$ cat config.mk
export PLATFORM = ihp-sg13g2
export DESIGN_NAME = pmem_arbiter
export DESIGN_NICKNAME = d
export VERILOG_FILES = /design/src/rtl/pmem_arb_pkg.sv /design/src/rtl/pmem_arbiter.sv
export SDC_FILE = /design/constraint.sdc
export NUM_CORES = 1
export LEC_CHECK = 0
export BUFFER_PORTS_ARGS = -buffer_cell sg13g2_buf_4
export CORE_AREA = 20 20 455 458
export DETAILED_ROUTE_END_ITERATION = 12
export DIE_AREA = 0 0 475 478
export HOLD_SLACK_MARGIN = 0.06
export PLACE_DENSITY = 0.37
export SLEW_MARGIN = 40
export SYNTH_ARGS = -nofsm -noshare
export SYNTH_HDL_FRONTEND = slang
export SYNTH_SLANG_ARGS = --single-unit
$ cat constraint.sdc
create_clock -name clk -period 1.55 [get_ports clk]
set_clock_uncertainty 0.15 [all_clocks]
set_input_delay 0.155 -clock clk [delete_from_list [all_inputs] [get_ports clk]]
set_output_delay 0.155 -clock clk [all_outputs]
set_load 0.02 [all_outputs]
$ cat src/rtl/pmem_arb_pkg.sv
// Shared types for the physical-memory arbiter: FSM states, grant sides and
// the round-robin pick between the instruction and data caches.
package pmem_arb_pkg;

    typedef enum logic [1:0] {
        IDLE    = 2'd0,
        SERVE_I = 2'd1,
        SERVE_D = 2'd2
    } arb_state_e;

    typedef enum logic {
        GRANT_I = 1'b0,
        GRANT_D = 1'b1
    } grant_e;

    // On contention the side that did not win last time goes next.
    function automatic grant_e pick_grant(input logic i_req, input logic d_req,
                                          input grant_e last);
        if (i_req && d_req)
            return (last == GRANT_I) ? GRANT_D : GRANT_I;
        else if (d_req)
            return GRANT_D;
        else
            return GRANT_I;
    endfunction

endpackage

$ cat src/rtl/pmem_arbiter.sv
// Two-port arbiter sharing one physical memory between the I-cache and D-cache.
// One transaction at a time; requests are latched at grant and replayed to pmem.
module pmem_arbiter
    import pmem_arb_pkg::*;
#(
    parameter int ADDR_W = 32,
    parameter int LINE_W = 256
) (
    input  logic              clk,
    input  logic              rst_n,

    input  logic              i_read,
    input  logic [ADDR_W-1:0] i_address,
    output logic [LINE_W-1:0] i_rdata,
    output logic              i_resp,

    input  logic              d_read,
    input  logic              d_write,
    input  logic [ADDR_W-1:0] d_address,
    input  logic [LINE_W-1:0] d_wdata,
    output logic [LINE_W-1:0] d_rdata,
    output logic              d_resp,

    output logic              pmem_read,
    output logic              pmem_write,
    output logic [ADDR_W-1:0] pmem_address,
    output logic [LINE_W-1:0] pmem_wdata,
    input  logic [LINE_W-1:0] pmem_rdata,
    input  logic              pmem_resp
);

    arb_state_e        state;
    grant_e            last_grant;
    logic [ADDR_W-1:0] addr_q;
    logic [LINE_W-1:0] wdata_q;
    logic              read_q;
    logic              write_q;

    logic   i_req;
    logic   d_req;
    grant_e pick;

    assign i_req = i_read;
    assign d_req = d_read | d_write;
    assign pick  = pick_grant(i_req, d_req, last_grant);

    // NOTE: sequential state uses non-blocking assignments only; the latched
    // address/wdata are reset too because they drive pmem pins directly.
    always_ff @(posedge clk or negedge rst_n) begin
        if (!rst_n) begin
            state      <= IDLE;
            last_grant <= GRANT_I;
            addr_q     <= '0;
            wdata_q    <= '0;
            read_q     <= 1'b0;
            write_q    <= 1'b0;
        end else begin
            case (state)
                IDLE: begin
                    if (i_req || d_req) begin
                        last_grant <= pick;
                        if (pick == GRANT_D) begin
                            state   <= SERVE_D;
                            addr_q  <= d_address;
                            wdata_q <= d_wdata;
                            // A simultaneous read+write request is served as the writeback.
                            write_q <= d_write;
                            read_q  <= ~d_write;
                        end else begin
                            state   <= SERVE_I;
                            addr_q  <= i_address;
                            wdata_q <= '0;
                            write_q <= 1'b0;
                            read_q  <= 1'b1;
                        end
                    end
                end
                SERVE_I, SERVE_D: begin
                    if (pmem_resp) begin
                        state   <= IDLE;
                        read_q  <= 1'b0;
                        write_q <= 1'b0;
                    end
                end
                default: begin
                    state   <= IDLE;
                    read_q  <= 1'b0;
                    write_q <= 1'b0;
                end
            endcase
        end
    end

    assign pmem_read    = read_q;
    assign pmem_write   = write_q;
    assign pmem_address = addr_q;
    assign pmem_wdata   = wdata_q;

    assign i_resp  = (state == SERVE_I) && pmem_resp;
    assign d_resp  = (state == SERVE_D) && pmem_resp;
    assign i_rdata = pmem_rdata;
    assign d_rdata = pmem_rdata;

endmodule
[Word-level counts from Yosys, hierarchy flattened]
Cells that the tools add are included.
Word-level totals
  input bits: 582
  register bits after elaboration: 293
  logic and storage cells: 36
Cells by class
  eq/ne operators: 4
  reduce and logical (&&, ||, !) cells: 8
  bitwise operators: 2
  multiplexer cells: 16
Operator list (count)
  $mux 256: 1
  $mux 32: 1
  $mux 1: 8
  $mux 2: 3
  $ne 2x2->1 const B: 2
  $pmux 1 s2: 2
  $pmux 2 s2: 1
  $reduce_and 2->1: 2
  $logic_and 1x1->1: 3
  $eq 2x1->1 const B: 1
  $eq 2x2->1 const B: 1
  $logic_not 2->1: 1
  $reduce_or 2->1: 1
  $logic_or 1x1->1: 1
  $not 1->1: 1
  $or 1x1->1: 1

[Longest topological paths before layout]
Gate-level depths: netlist (run 1).
  word-level depth: 6
  gate-level depth with buffers: 8

[Least setup slack after synthesis (run 1)]
OpenSTA, ideal clock, no wires.
  path type: flip-flop to flip-flop
  start: reg state[0]
  end: reg addr_q[11] (netlist: pmem_address[11])
  stages on the path, launching flop included: 7
  setup time: 0.122 ns
  path buffers: 3
  slack: 0.465 ns
  data arrival time: 0.813 ns
  period minus slack after synthesis: 1.085 ns
  cell sequence: dfrbpq_1 buf_4 nor2_2 nor2b_1 buf_8 buf_8 mux2_1
On the way
  cells in the longest elaborated chain, start to end: 2
RTL lines
  start: declaration: RTL line pmem_arbiter.sv:32  | arb_state_e state;
  start signal: assignment: RTL line pmem_arbiter.sv:51  | state <= IDLE;
  start signal: assignment: RTL line pmem_arbiter.sv:63  | state <= SERVE_D;
  start signal: assignment: RTL line pmem_arbiter.sv:70  | state <= SERVE_I;
  $logic_not 2->1: RTL line pmem_arbiter.sv:58  | case (state)
  $reduce_and 2->1 (no line)
  end signal: assignment: RTL line pmem_arbiter.sv:64  | addr_q <= d_address;
  end signal: assignment: RTL line pmem_arbiter.sv:71  | addr_q <= i_address;
  end: declaration: RTL line pmem_arbiter.sv:34  | logic [ADDR_W-1:0] addr_q;
Every way passes these cells.
A chain may end at the register's enable or synchronous reset.

[Worst setup path in the final report (run 1)]
  start: in i_read
  end: reg addr_q[17] (netlist: pmem_address[17])
On the way
  cells in the longest elaborated chain, start to end: 3
RTL lines
  start: declaration: RTL line pmem_arbiter.sv:12  | input logic i_read,
  $logic_and 1x1->1: RTL line pmem_arb_pkg.sv:19  | if (i_req && d_req)
  $mux 1: RTL line pmem_arb_pkg.sv:19
  $mux 32: RTL line pmem_arbiter.sv:62  | if (pick == GRANT_D) begin
Parallel ways exist; a longest one is shown, timed or not.

==> qor.csv, run 1 <==
stage,metric,value,unit
place,DP Wirelength,116000,microns
yosys,Syn Nets,2317,
worst_setup_path,cells on worst reg2reg path,7,
grt,gr ovfl total,0,
worst_setup_path,CP required,1570,ps
timing,Final min period,1510,ps
timing,Worst slew margin,90.1,%
routing,Routed WL per cell,56.7,microns
die,chip width,475,microns
yosys,syn avg cell area,15.3,sq um
routing,final WL,131000,microns
power_and_ir_drop,VDD IR max,15100,uV
worst_setup_path,Worst setup EP type,flop,
flow_run,Max Cap Viol,0,
routing,Vias,12800,
yosys,Syn Inst Count,1735,
routing,Post-DRT Antenna Nets,0,
grt,total track usage,7.21,%
routing,First DRT Iteration DRCs,536,
worst_setup_path,"slowest stage delay, CP",370,ps
cts,Clock transition at path regs,20,ps
layout,Syn-to-layout area delta,48.3,%
yosys,mapped cell area,0.0265,sq mm
cts,TritonCTS clock tree,built,
timing,Setup TNS,0,ps
yosys,Synth Warn #,1,
layout,Fillers,13200,
worst_setup_path,slowest CP cell,dlygate4sd3_1,
worst_hold_path,worst hold-check path type,in -> reg,
routing,Post-route DRC,0,
worst_setup_path,Critical R2R Capture,pmem_wdata[208],
timing,Final Hold Viols,0,
timing,setup ws final,41.3,ps
power_and_ir_drop,Pwr Density,910,mW/mm^2
die,Initial Util,14.0,%
worst_setup_path,crit path DAT,1530,ps
die,TAP cells,0,
grt,vias in the first global route,14400,
yosys,Yosys reg bits,293,
yosys,sequential area share after synthesis,54.1,%
worst_setup_path,Critical Path Start,i_read,
power_and_ir_drop,Lkg Pwr,9710,nW
worst_setup_path,Worst Setup EP,pmem_address[17],
die,core area,0.189,sq mm
cts,CTS Root Cell,buf_16,
cts,clock latency on the worst-skew pair,280,ps
worst_setup_path,most frequent CP cell,mux2_1,
die,# rows,115,
cts,TritonCTS Buffers,46,
timing,fin crit share,97.3,%
timing,final setup vio count,0,
routing,routed vias/inst,5.54,
timing,Final Max Slew Viols,0,
grt,largest net degree at the start of global routing,9,
worst_setup_path,FF-to-FF Start,state[1],
worst_setup_path,crit path launch type,input pin,
layout,cell area after layout,0.0393,sq mm
routing,Pre-Repair DR Iteration Count,4,
status,status,"complete, no violations",
layout,nets@finish,2895,
timing,max-fanout violation count,0,
cts,depth of the CTS H-tree,3,
layout,"commonest non-fill, non-tap cell in the layout",buf_4,
die,Die Ht,478,microns
worst_setup_path,R2R Setup Slk,150,ps
timing,pin slew with the least headroom to its limit,249,ps
timing,RSZ-0062 raised after global routing,no,
worst_setup_path,CP max FO,8,
place,Placed Area,0.0319,sq mm
layout,Diodes inserted,0,
place,post-place setup slack,-35.7,ps
die,I/O Pins,1386,
cts,clock buffer depth,3,
layout,most frequent cells in the layout,"623 x buf_4, 321 x dlygate4sd3_1, 293 x dfrbpq_1, 262 x inv_1, 261 x o21ai_1",
place,Final Wtd Congestion,0.619,
grt,first-pass GRT wire length,167000,microns
cts,Post-CTS Setup Inserts,0,
layout,fraction of layout cells with a size suffix above 1,31.0,%
place,number of port buffers,617,
yosys,Synth cell types,21,
die,Die ar.,0.227,sq mm
worst_setup_path,worst-path cell chain,dlygate4sd3_1 > buf_4 > nand2_2 > and2_1 > buf_2 > buf_1 > mux2_1 > mux2_1,
worst_setup_path,critical path type,in -> reg,
grt,antenna violations before repair,1,
timing,Fmax,663,MHz
cts,clock sinks,293,
==> kinds of logic after synthesis <==
| kind of cell | Yosys count | synth area share [%] |
|---|---|---|
| compound gates | 264 | 9.04 |
| buf+inv | 841 | 24.9 |
| flops | 293 | 54.1 |
| mux | 64 | 4.38 |
| simple gates | 273 | 7.59 |
==> sequential cells by signal, indices dropped and copies added, names as in the netlist <==
| register | count |
|---|---|
| last_grant | 1 |
| pmem_read | 1 |
| pmem_write | 1 |
| pmem_address | 32 |
| pmem_wdata | 256 |
| state | 2 |
==> cells in the mapped netlist (all sizes together) <==
master / n / area [sq um]
buf: 580 / 5180
or2: 1 / 10.9
nor2: 3 / 25.4
nor2b: 1 / 9.07
nor3: 2 / 18.1
o21ai: 261 / 2370
and3: 1 / 12.7
inv: 261 / 1420
a21oi: 2 / 18.1
a22oi: 1 / 10.8
nand3: 2 / 18.1
mux2: 64 / 1160
dfrbpq: 293 / 14400
nand2: 262 / 1910
and2: 1 / 9.07
==> metrics by stage <==
stage / total power [W] / hold WS, ps / util (%) / std cells
after floorplan: 0.0229 / 102 / - / 1735
after global placement: 0.0285 / 125 / 16.9 / 1943
after detailed placement: 0.0285 / 128 / 16.9 / 1944
after CTS: 0.0362 / 60.1 / 20.8 / 2310
after global routing: 0.0376 / 67.4 / 20.8 / 2316
final: 0.0358 / 120 / 20.8 / 2316
==> how the worst min path moves through the flow <==
stage / start / endpoint / slack [ps] / depth (start not counted)
5_1_grt: i_address[10] / pmem_address[10] / 70 / 3
4_1_cts: i_address[25] / pmem_address[25] / 60 / 3
3_5_place_dp: pmem_wdata[215] / pmem_wdata[215] / 130 / 2
3_3_place_gp: pmem_wdata[106] / pmem_wdata[106] / 120 / 2
6_report: i_address[10] / pmem_address[10] / 120 / 3
2_1_floorplan: rst_n / last_grant / 100 / 0
==> worst max-delay path: cells and delay by family <==
kind                   cells  cell delay [ps]
muxes                      2              360
buffers and inverters      4              860
and+or+nand+nor            2              160
==> per-layer routing <==
metal	wire length [microns]	vias up	track usage, %
Metal2	58500	6338	14.3
Metal3	66500	223	13.3
Metal1	-	6197	-
Metal4	1170	81	0.0417
Metal5	5250	-	1.05
==> report_power, final <==
group          total [W]  internal, W  switching [W]
clock            0.00711      0.00460        0.00249
sequential        0.0161       0.0148        0.00130
combinational     0.0126      0.00575        0.00684
==> repair_timing <==
action                    CTS  global route
hold buffers              315             6
hold endpoints to repair  289             3
resized for setup           0             0
==> layout make-up <==
| cell class | count | area [sq um] | share of cell area, % |
|---|---|---|---|
| clock inverters | 2 | 12.7 | 0.0323 |
| repair buffers | 1110 | 15800 | 40.1 |
| multi-input cells | 601 | 5570 | 14.2 |
| clock buffers | 49 | 2220 | 5.65 |
| flip-flops and latches | 293 | 14400 | 36.5 |
| inverters | 261 | 1420 | 3.61 |
No activity file was read; power rests on OpenSTA's default activity.
==> run 2: changes to the inputs <==
--- a/config.mk
+++ b/config.mk
@@ -11,6 +11,7 @@
 export DIE_AREA = 0 0 475 478
 export HOLD_SLACK_MARGIN = 0.06
 export PLACE_DENSITY = 0.37
+export RECOVER_POWER = 100
 export SLEW_MARGIN = 40
 export SYNTH_ARGS = -nofsm -noshare
 export SYNTH_HDL_FRONTEND = slang
==> run 2 against run 1 <==
  * Routed wire length increased by 0.14%
  * Critical path type unchanged
  * Global-route usage unchanged
  * Utilization decreased by 1.2 points
  * Sequential cell count unchanged
==> qor.csv, run 2 (same netlist as run 1, synthesis figures left out) <==
stage,metric,value,unit,change
timing,final setup vio count,0,,unchanged
die,Initial Util,14.0,%,unchanged
grt,first-pass GRT wire length,167000,microns,unchanged
routing,routed vias/inst,5.57,,was 5.54
die,Die Ht,478,microns,unchanged
cts,post-CTS resize count,0,,unchanged
layout,"commonest non-fill, non-tap cell in the layout",buf_1,,was buf_4
place,Final Wtd Congestion,0.619,,unchanged
power_and_ir_drop,Lkg Pwr,9770,nW,was 9710 nW
grt,vias in the first global route,14400,,unchanged
power_and_ir_drop,VDD IR max,15200,uV,was 15100 uV
die,I/O Pins,1386,,unchanged
die,core area,0.189,sq mm,unchanged
flow_run,Max Cap Viol,0,,unchanged
worst_setup_path,R2R Setup Slk,160,ps,was 150 ps
worst_hold_path,min-delay src,i_address[10],,unchanged
die,Die ar.,0.227,sq mm,unchanged
worst_hold_path,Worst Hold End,pmem_address[10],,unchanged
cts,clock sinks,293,,unchanged
layout,most frequent cells in the layout,"437 x buf_1, 330 x buf_4, 321 x dlygate4sd3_1, 293 x dfrbpq_1, 262 x inv_1",,"was 623 x buf_4, 321 x dlygate4sd3_1, 293 x dfrbpq_1, 262 x inv_1, 261 x o21ai_1"
worst_setup_path,crit path launch type,input pin,,unchanged
layout,fraction of layout cells with a size suffix above 1,17.5,%,was 31.0%
timing,Final Max Slew Viols,0,,unchanged
cts,CTS Root Cell,buf_16,,unchanged
worst_setup_path,cells on worst reg2reg path,7,,unchanged
place,number of port buffers,617,,unchanged
layout,flip-flop and latch area,0.0144,sq mm,unchanged
routing,Post-route DRC,0,,unchanged
routing,First DRT Iteration DRCs,533,,was 536
timing,Fmax,653,MHz,was 663 MHz
worst_setup_path,crit path DAT,1540,ps,was 1530 ps
worst_setup_path,FF-to-FF Start,state[1],,unchanged
timing,fin crit share,98.8,%,was 97.3%
cts,Clock transition at path regs,20,ps,about the same
timing,pin slew with the least headroom to its limit,271,ps,was 249 ps
power_and_ir_drop,overall power,0.0336,W,was 0.0358 W
timing,Final min period,1530,ps,was 1510 ps
worst_setup_path,critical path type,in -> reg,,unchanged
worst_setup_path,Critical R2R Capture,pmem_wdata[19],,was pmem_wdata[208]
worst_hold_path,worst hold-check path type,in -> reg,,unchanged
worst_setup_path,Worst setup EP type,flop,,unchanged
timing,Final Hold Viols,0,,unchanged
worst_setup_path,CP max FO,8,,unchanged
layout,Diodes inserted,0,,unchanged
grt,total track usage,7.21,%,unchanged
place,post-place setup slack,-35.7,ps,unchanged
grt,largest net degree at the start of global routing,9,,unchanged
cts,TritonCTS clock tree,built,,unchanged
worst_hold_path,Hold Path Stages,3,,unchanged
timing,Worst slew margin,89.2,%,was 90.1%
routing,Post-DRT Antenna Nets,0,,unchanged
layout,nets@finish,2895,,unchanged
routing,final WL,132000,microns,was 131000 microns
routing,Routed WL per cell,56.8,microns,was 56.7 microns
routing,Pre-Repair DR Iteration Count,4,,unchanged
cts,clock buffer depth,3,,unchanged
timing,RSZ-0062 raised after global routing,no,,unchanged
worst_setup_path,CP required,1560,ps,was 1570 ps
place,DP Wirelength,116000,microns,unchanged
timing,max-fanout violation count,0,,unchanged
layout,Multi-input gate area,0.00557,sq mm,about the same
cts,depth of the CTS H-tree,3,,unchanged
grt,gr ovfl total,0,,unchanged
cts,clock latency on the worst-skew pair,280,ps,about the same
timing,setup ws final,18.2,ps,was 41.3 ps
power_and_ir_drop,Pwr Density,905,mW/mm^2,was 910 mW/mm^2
layout,Syn-to-layout area delta,39.8,%,was 48.3%
cts,TritonCTS Buffers,46,,unchanged
die,# rows,115,,unchanged
grt,antenna violations before repair,1,,unchanged
die,TAP cells,0,,unchanged
layout,Fillers,13400,,was 13200
status,status,"complete, no violations",,unchanged
layout,Largest register FFs,256,,unchanged
die,chip width,475,microns,unchanged
routing,Vias,12900,,was 12800
==> run 2: changes by cell type in the layout (fill, tap and decap cells not counted) <==
cell	before	now
buf_1	126	437
buf_2	26	14
buf_8	14	8
buf_4	623	330
nand2_2	2	1
nand2_1	260	261
==> run 2: worst max path at each step <==
stage                  start  cells after the start               end  slack, ps
floorplan           state[0]                      6  pmem_address[11]        470
global placement     d_write                      8   pmem_wdata[213]        -20
detailed placement   d_write                      8   pmem_wdata[208]        -40
CTS                   i_read                      9  pmem_address[10]         80
global route          i_read                      9    pmem_wdata[85]          7
finish                i_read                      9   pmem_wdata[158]         20
==> run 2: stage by stage <==
| step | instance area [sq um] | TNS (ps) | util, % | std cells | hold slack, ps |
|---|---|---|---|---|---|
| after floorplan | 26500 | 0 | - | 1735 | 102 |
| after global placement | 31900 | -248 | 16.9 | 1943 | 125 |
| after detailed placement | 31900 | -218 | 16.9 | 1944 | 128 |
| after CTS | 39200 | 0 | 20.8 | 2310 | 60.1 |
| after global routing | 37100 | 0 | 19.6 | 2316 | 67.4 |
| final | 37100 | 0 | 19.6 | 2316 | 119 |
==> run 2: metal layers <==
layer | wire length, microns | global-route usage (%)
Metal2 | 58100 | 14.3
Metal4 | 1620 | 0.0417
Metal5 | 5050 | 1.05
Metal3 | 66800 | 13.3
==> run 2: power by group <==
group          switching, W  internal [W]  total (W)
sequential          0.00114        0.0148     0.0159
clock               0.00250       0.00460    0.00711
combinational       0.00679       0.00372     0.0105
total                0.0104        0.0231     0.0336
==> run 2: what timing repair did <==
item | CTS | global route
setup buffers | 0 | 0
hold buffers | 315 | 6
setup endpoints to repair | 0 | 0
hold endpoints to repair | 289 | 3
==> run 2: cell type report <==
| cell class | instances | area share [%] |
|---|---|---|
| flip-flops and latches | 293 | 38.7 |
| clock inverters | 2 | 0.0342 |
| inverters | 261 | 3.83 |
| multi-input cells | 601 | 15.0 |
| repair buffers | 1110 | 36.4 |
| clock buffers | 49 | 5.99 |
==> run 2: critical path, stage by stage <==
cell and delay (ps):
dlygate4sd3_1 360, buf_4 110, nand2_2 70, and2_1 90, nand2_1 70, buf_4 150, buf_1 200, buf_1 240
o21ai_1 90
==> run 3: changes to the inputs <==
--- a/config.mk
+++ b/config.mk
@@ -12,6 +12,7 @@
 export HOLD_SLACK_MARGIN = 0.06
 export PLACE_DENSITY = 0.37
 export RECOVER_POWER = 100
+export REMOVE_ABC_BUFFERS = 1
 export SLEW_MARGIN = 40
 export SYNTH_ARGS = -nofsm -noshare
 export SYNTH_HDL_FRONTEND = slang
==> run 3 against run 2 <==
  * Count of clock-buffer cells in the layout stayed put
  * Highest routed layer unchanged
  * Critical path depth is 1 lower
  * Critical endpoint is now pmem_address[5]
  * The run now ends with setup timing unresolved
  * Design area grew 0.53%
  * Die area did not move
  * Setup slack lost 45 ps
  * Critical path type unchanged
  * Largest power group unchanged
  * Sequential share of layout area down 0.20 points
  * Via count rose by 13%
  * Final cell count rose by 0.30%
  * Utilization increased by 0.10 points
==> qor.csv, run 3 (same netlist as run 1, synthesis figures left out) <==
stage,metric,value,unit,change
status,status,"complete, but fails checks",,"was complete, no violations"
status,failing checks,setup timing,,
worst_setup_path,Worst setup EP type,flop,,unchanged
routing,Metal4 Routed Length,17000,microns,was 1620 microns
power_and_ir_drop,Clock Power Share,20.6,%,was 21.2%
place,number of port buffers,617,,unchanged
place,DP Wirelength,239000,microns,was 116000 microns
routing,Pre-Repair DR Iteration Count,4,,unchanged
cts,clock buffer depth,3,,unchanged
layout,fraction of layout cells with a size suffix above 1,17.9,%,was 17.5%
die,# rows,115,,unchanged
grt,antenna violations before repair,5,,was 1
timing,pin slew with the least headroom to its limit,343,ps,was 271 ps
timing,max-fanout violation count,0,,unchanged
power_and_ir_drop,register share of total power,46.6,%,was 47.5%
power_and_ir_drop,Comb power frac,32.7,%,was 31.3%
grt,largest net degree at the start of global routing,9,,unchanged
die,TAP cells,0,,unchanged
routing,Metal3 Routed Length,117000,microns,was 66800 microns
worst_setup_path,FF-to-FF Start,last_grant,,was state[1]
timing,Fmax,634,MHz,was 653 MHz
power_and_ir_drop,Lkg Pwr,9750,nW,was 9770 nW
worst_setup_path,cells on worst reg2reg path,6,,was 7
timing,Setup TNS,-27.0,ps,was 0 ps
routing,final WL,265000,microns,was 132000 microns
worst_hold_path,Hold Path Stages,3,,unchanged
cts,Clock transition at path regs,30,ps,was 20 ps
power_and_ir_drop,Net Sw Frac,32.2,%,was 31.1%
die,Initial Util,14.0,%,unchanged
grt,vias in the first global route,15200,,was 14400
die,chip width,475,microns,unchanged
worst_setup_path,critical path type,in -> reg,,unchanged
worst_hold_path,min-delay src,d_wdata[31],,was i_address[10]
routing,Vias,14600,,was 12900
grt,total track usage,14.6,%,was 7.21%
timing,WHS,44.7,ps,was 119 ps
timing,fin crit share,102,%,was 98.8%
worst_setup_path,CP max FO,8,,unchanged
timing,RSZ-0062 raised after global routing,no,,unchanged
worst_hold_path,Worst Hold End,pmem_wdata[31],,was pmem_address[10]
worst_setup_path,Critical R2R Capture,pmem_address[5],,was pmem_wdata[19]
worst_setup_path,crit path DAT,1590,ps,was 1540 ps
layout,Syn-to-layout area delta,40.6,%,was 39.8%
place,post-place setup slack,-16.0,ps,was -35.7 ps
place,Final Wtd Congestion,0.637,,was 0.619
routing,Post-route DRC,0,,unchanged
timing,Worst slew margin,86.3,%,was 89.2%
timing,Final Hold Viols,0,,unchanged
layout,"commonest non-fill, non-tap cell in the layout",buf_1,,unchanged
layout,most frequent cells in the layout,"430 x buf_1, 328 x buf_4, 325 x dlygate4sd3_1, 293 x dfrbpq_1, 262 x inv_1",,"was 437 x buf_1, 330 x buf_4, 321 x dlygate4sd3_1, 293 x dfrbpq_1, 262 x inv_1"
die,core area,0.189,sq mm,unchanged
worst_setup_path,crit path launch type,input pin,,unchanged
grt,gr ovfl total,0,,unchanged
cts,clock sinks,293,,unchanged
routing,First DRT Iteration DRCs,1241,,was 533
layout,Largest register FFs,256,,unchanged
timing,Final Max Slew Viols,0,,unchanged
power_and_ir_drop,VDD IR max,12000,uV,was 15200 uV
cts,TritonCTS Buffers,46,,unchanged
timing,final setup vio count,1,,was 0
timing,Final min period,1580,ps,was 1530 ps
layout,nets@finish,2901,,was 2895
routing,Post-DRT Antenna Nets,0,,unchanged
power_and_ir_drop,Pwr Density,923,mW/mm^2,was 905 mW/mm^2
routing,routed vias/inst,6.29,,was 5.57
die,Die Ht,478,microns,unchanged
routing,Routed WL per cell,114,microns,was 56.8 microns
cts,clock latency on the worst-skew pair,280,ps,about the same
cts,TritonCTS clock tree,built,,unchanged
grt,first-pass GRT wire length,304000,microns,was 167000 microns
worst_setup_path,CP required,1560,ps,about the same
timing,setup ws final,-27.0,ps,was 18.2 ps
power_and_ir_drop,internal power,0.0233,W,was 0.0231 W
worst_setup_path,R2R Setup Slk,120,ps,was 160 ps
worst_hold_path,worst hold-check path type,in -> reg,,unchanged
cts,depth of the CTS H-tree,3,,unchanged
flow_run,Max Cap Viol,0,,unchanged
die,Die ar.,0.227,sq mm,unchanged
cts,CTS Root Cell,buf_16,,unchanged
routing,wl on Metal2,102000,microns,was 58100 microns
die,I/O Pins,1386,,unchanged
power_and_ir_drop,NetSw,0.0111,W,was 0.0104 W
run 3: cell count changes in the layout (fill, tap and decap cells not counted), sizes merged:
cell,previous run,this run
antennanp,0,1
buf,838,840
dlygate4sd3,321,325
run 3: repair_timing:
action,4_1_cts,5_1_grt
setup buffers,0,1
hold endpoints to repair,292,0
hold buffers,325,0
endpoints found under the setup margin,0,16
gates resized for setup,0,3
run 3: metrics by stage:
| step | total power [W] | cell area, sq um | utilization (%) | std cells |
|---|---|---|---|---|
| CTS | 0.0369 | 39400 | 20.9 | 2321 |
| detailed placement | 0.0291 | 31900 | 16.9 | 1945 |
| global placement | 0.0290 | 31900 | 16.9 | 1945 |
| finish | 0.0344 | 37300 | 19.7 | 2323 |
| floorplan | 0.0203 | 21300 | - | 1155 |
| global route | 0.0361 | 37300 | 19.7 | 2323 |
run 3: layer usage:
layer / share of wire (%) / vias up / GRT usage [%]
Metal2: 38 / 7446 / 25.5
Metal5: 11 / - / 5.93
Metal3: 44 / 662 / 23.1
Metal4: 6.4 / 305 / 3.67
Metal1: - / 6207 / -
run 3: power groups by stage:
| stage | registers [W] | logic (W) | clock network (W) |
|---|---|---|---|
| detailed placement | 0.0163 | 0.0128 | 0 |
| CTS | 0.0162 | 0.0134 | 0.00718 |
| global placement | 0.0163 | 0.0127 | 0 |
| finish | 0.0160 | 0.0113 | 0.00710 |
| global route | 0.0163 | 0.0123 | 0.00747 |
| floorplan | 0.0174 | 0.00289 | 0 |
run 3: cell type report:
| class | instances | area [sq um] |
|---|---|---|
| Fill cell | 13400 | 152000 |
| Clock buffer | 49 | 2220 |
| Antenna cell | 1 | 5.44 |
| Clock inverter | 2 | 12.7 |
| Timing Repair Buffer | 1116 | 13700 |
| Multi-Input combinational cell | 601 | 5570 |
| Inverter | 261 | 1420 |
| Sequential cell | 293 | 14400 |
run 3: how the worst max path moves through the flow:
stage          depth (start not counted)  slack (ps)                to  startpoint
3_3_place_gp                           8          40    pmem_wdata[79]     d_write
4_1_cts                                9          50   pmem_wdata[251]      i_read
5_1_grt                                5           5  pmem_address[14]       rst_n
3_5_place_dp                           8         -20   pmem_wdata[236]     d_write
6_report                               8         -30   pmem_address[5]      i_read
2_1_floorplan                          4       -5200     pmem_wdata[0]     d_write
run 3: critical path, cell delays in order:
cell	delay [ps]
dlygate4sd3_1	380
buf_4	90
nand2_2	50
and2_1	100
buf_2	140
mux2_1	180
dlygate4sd3_1	380
mux2_1	110
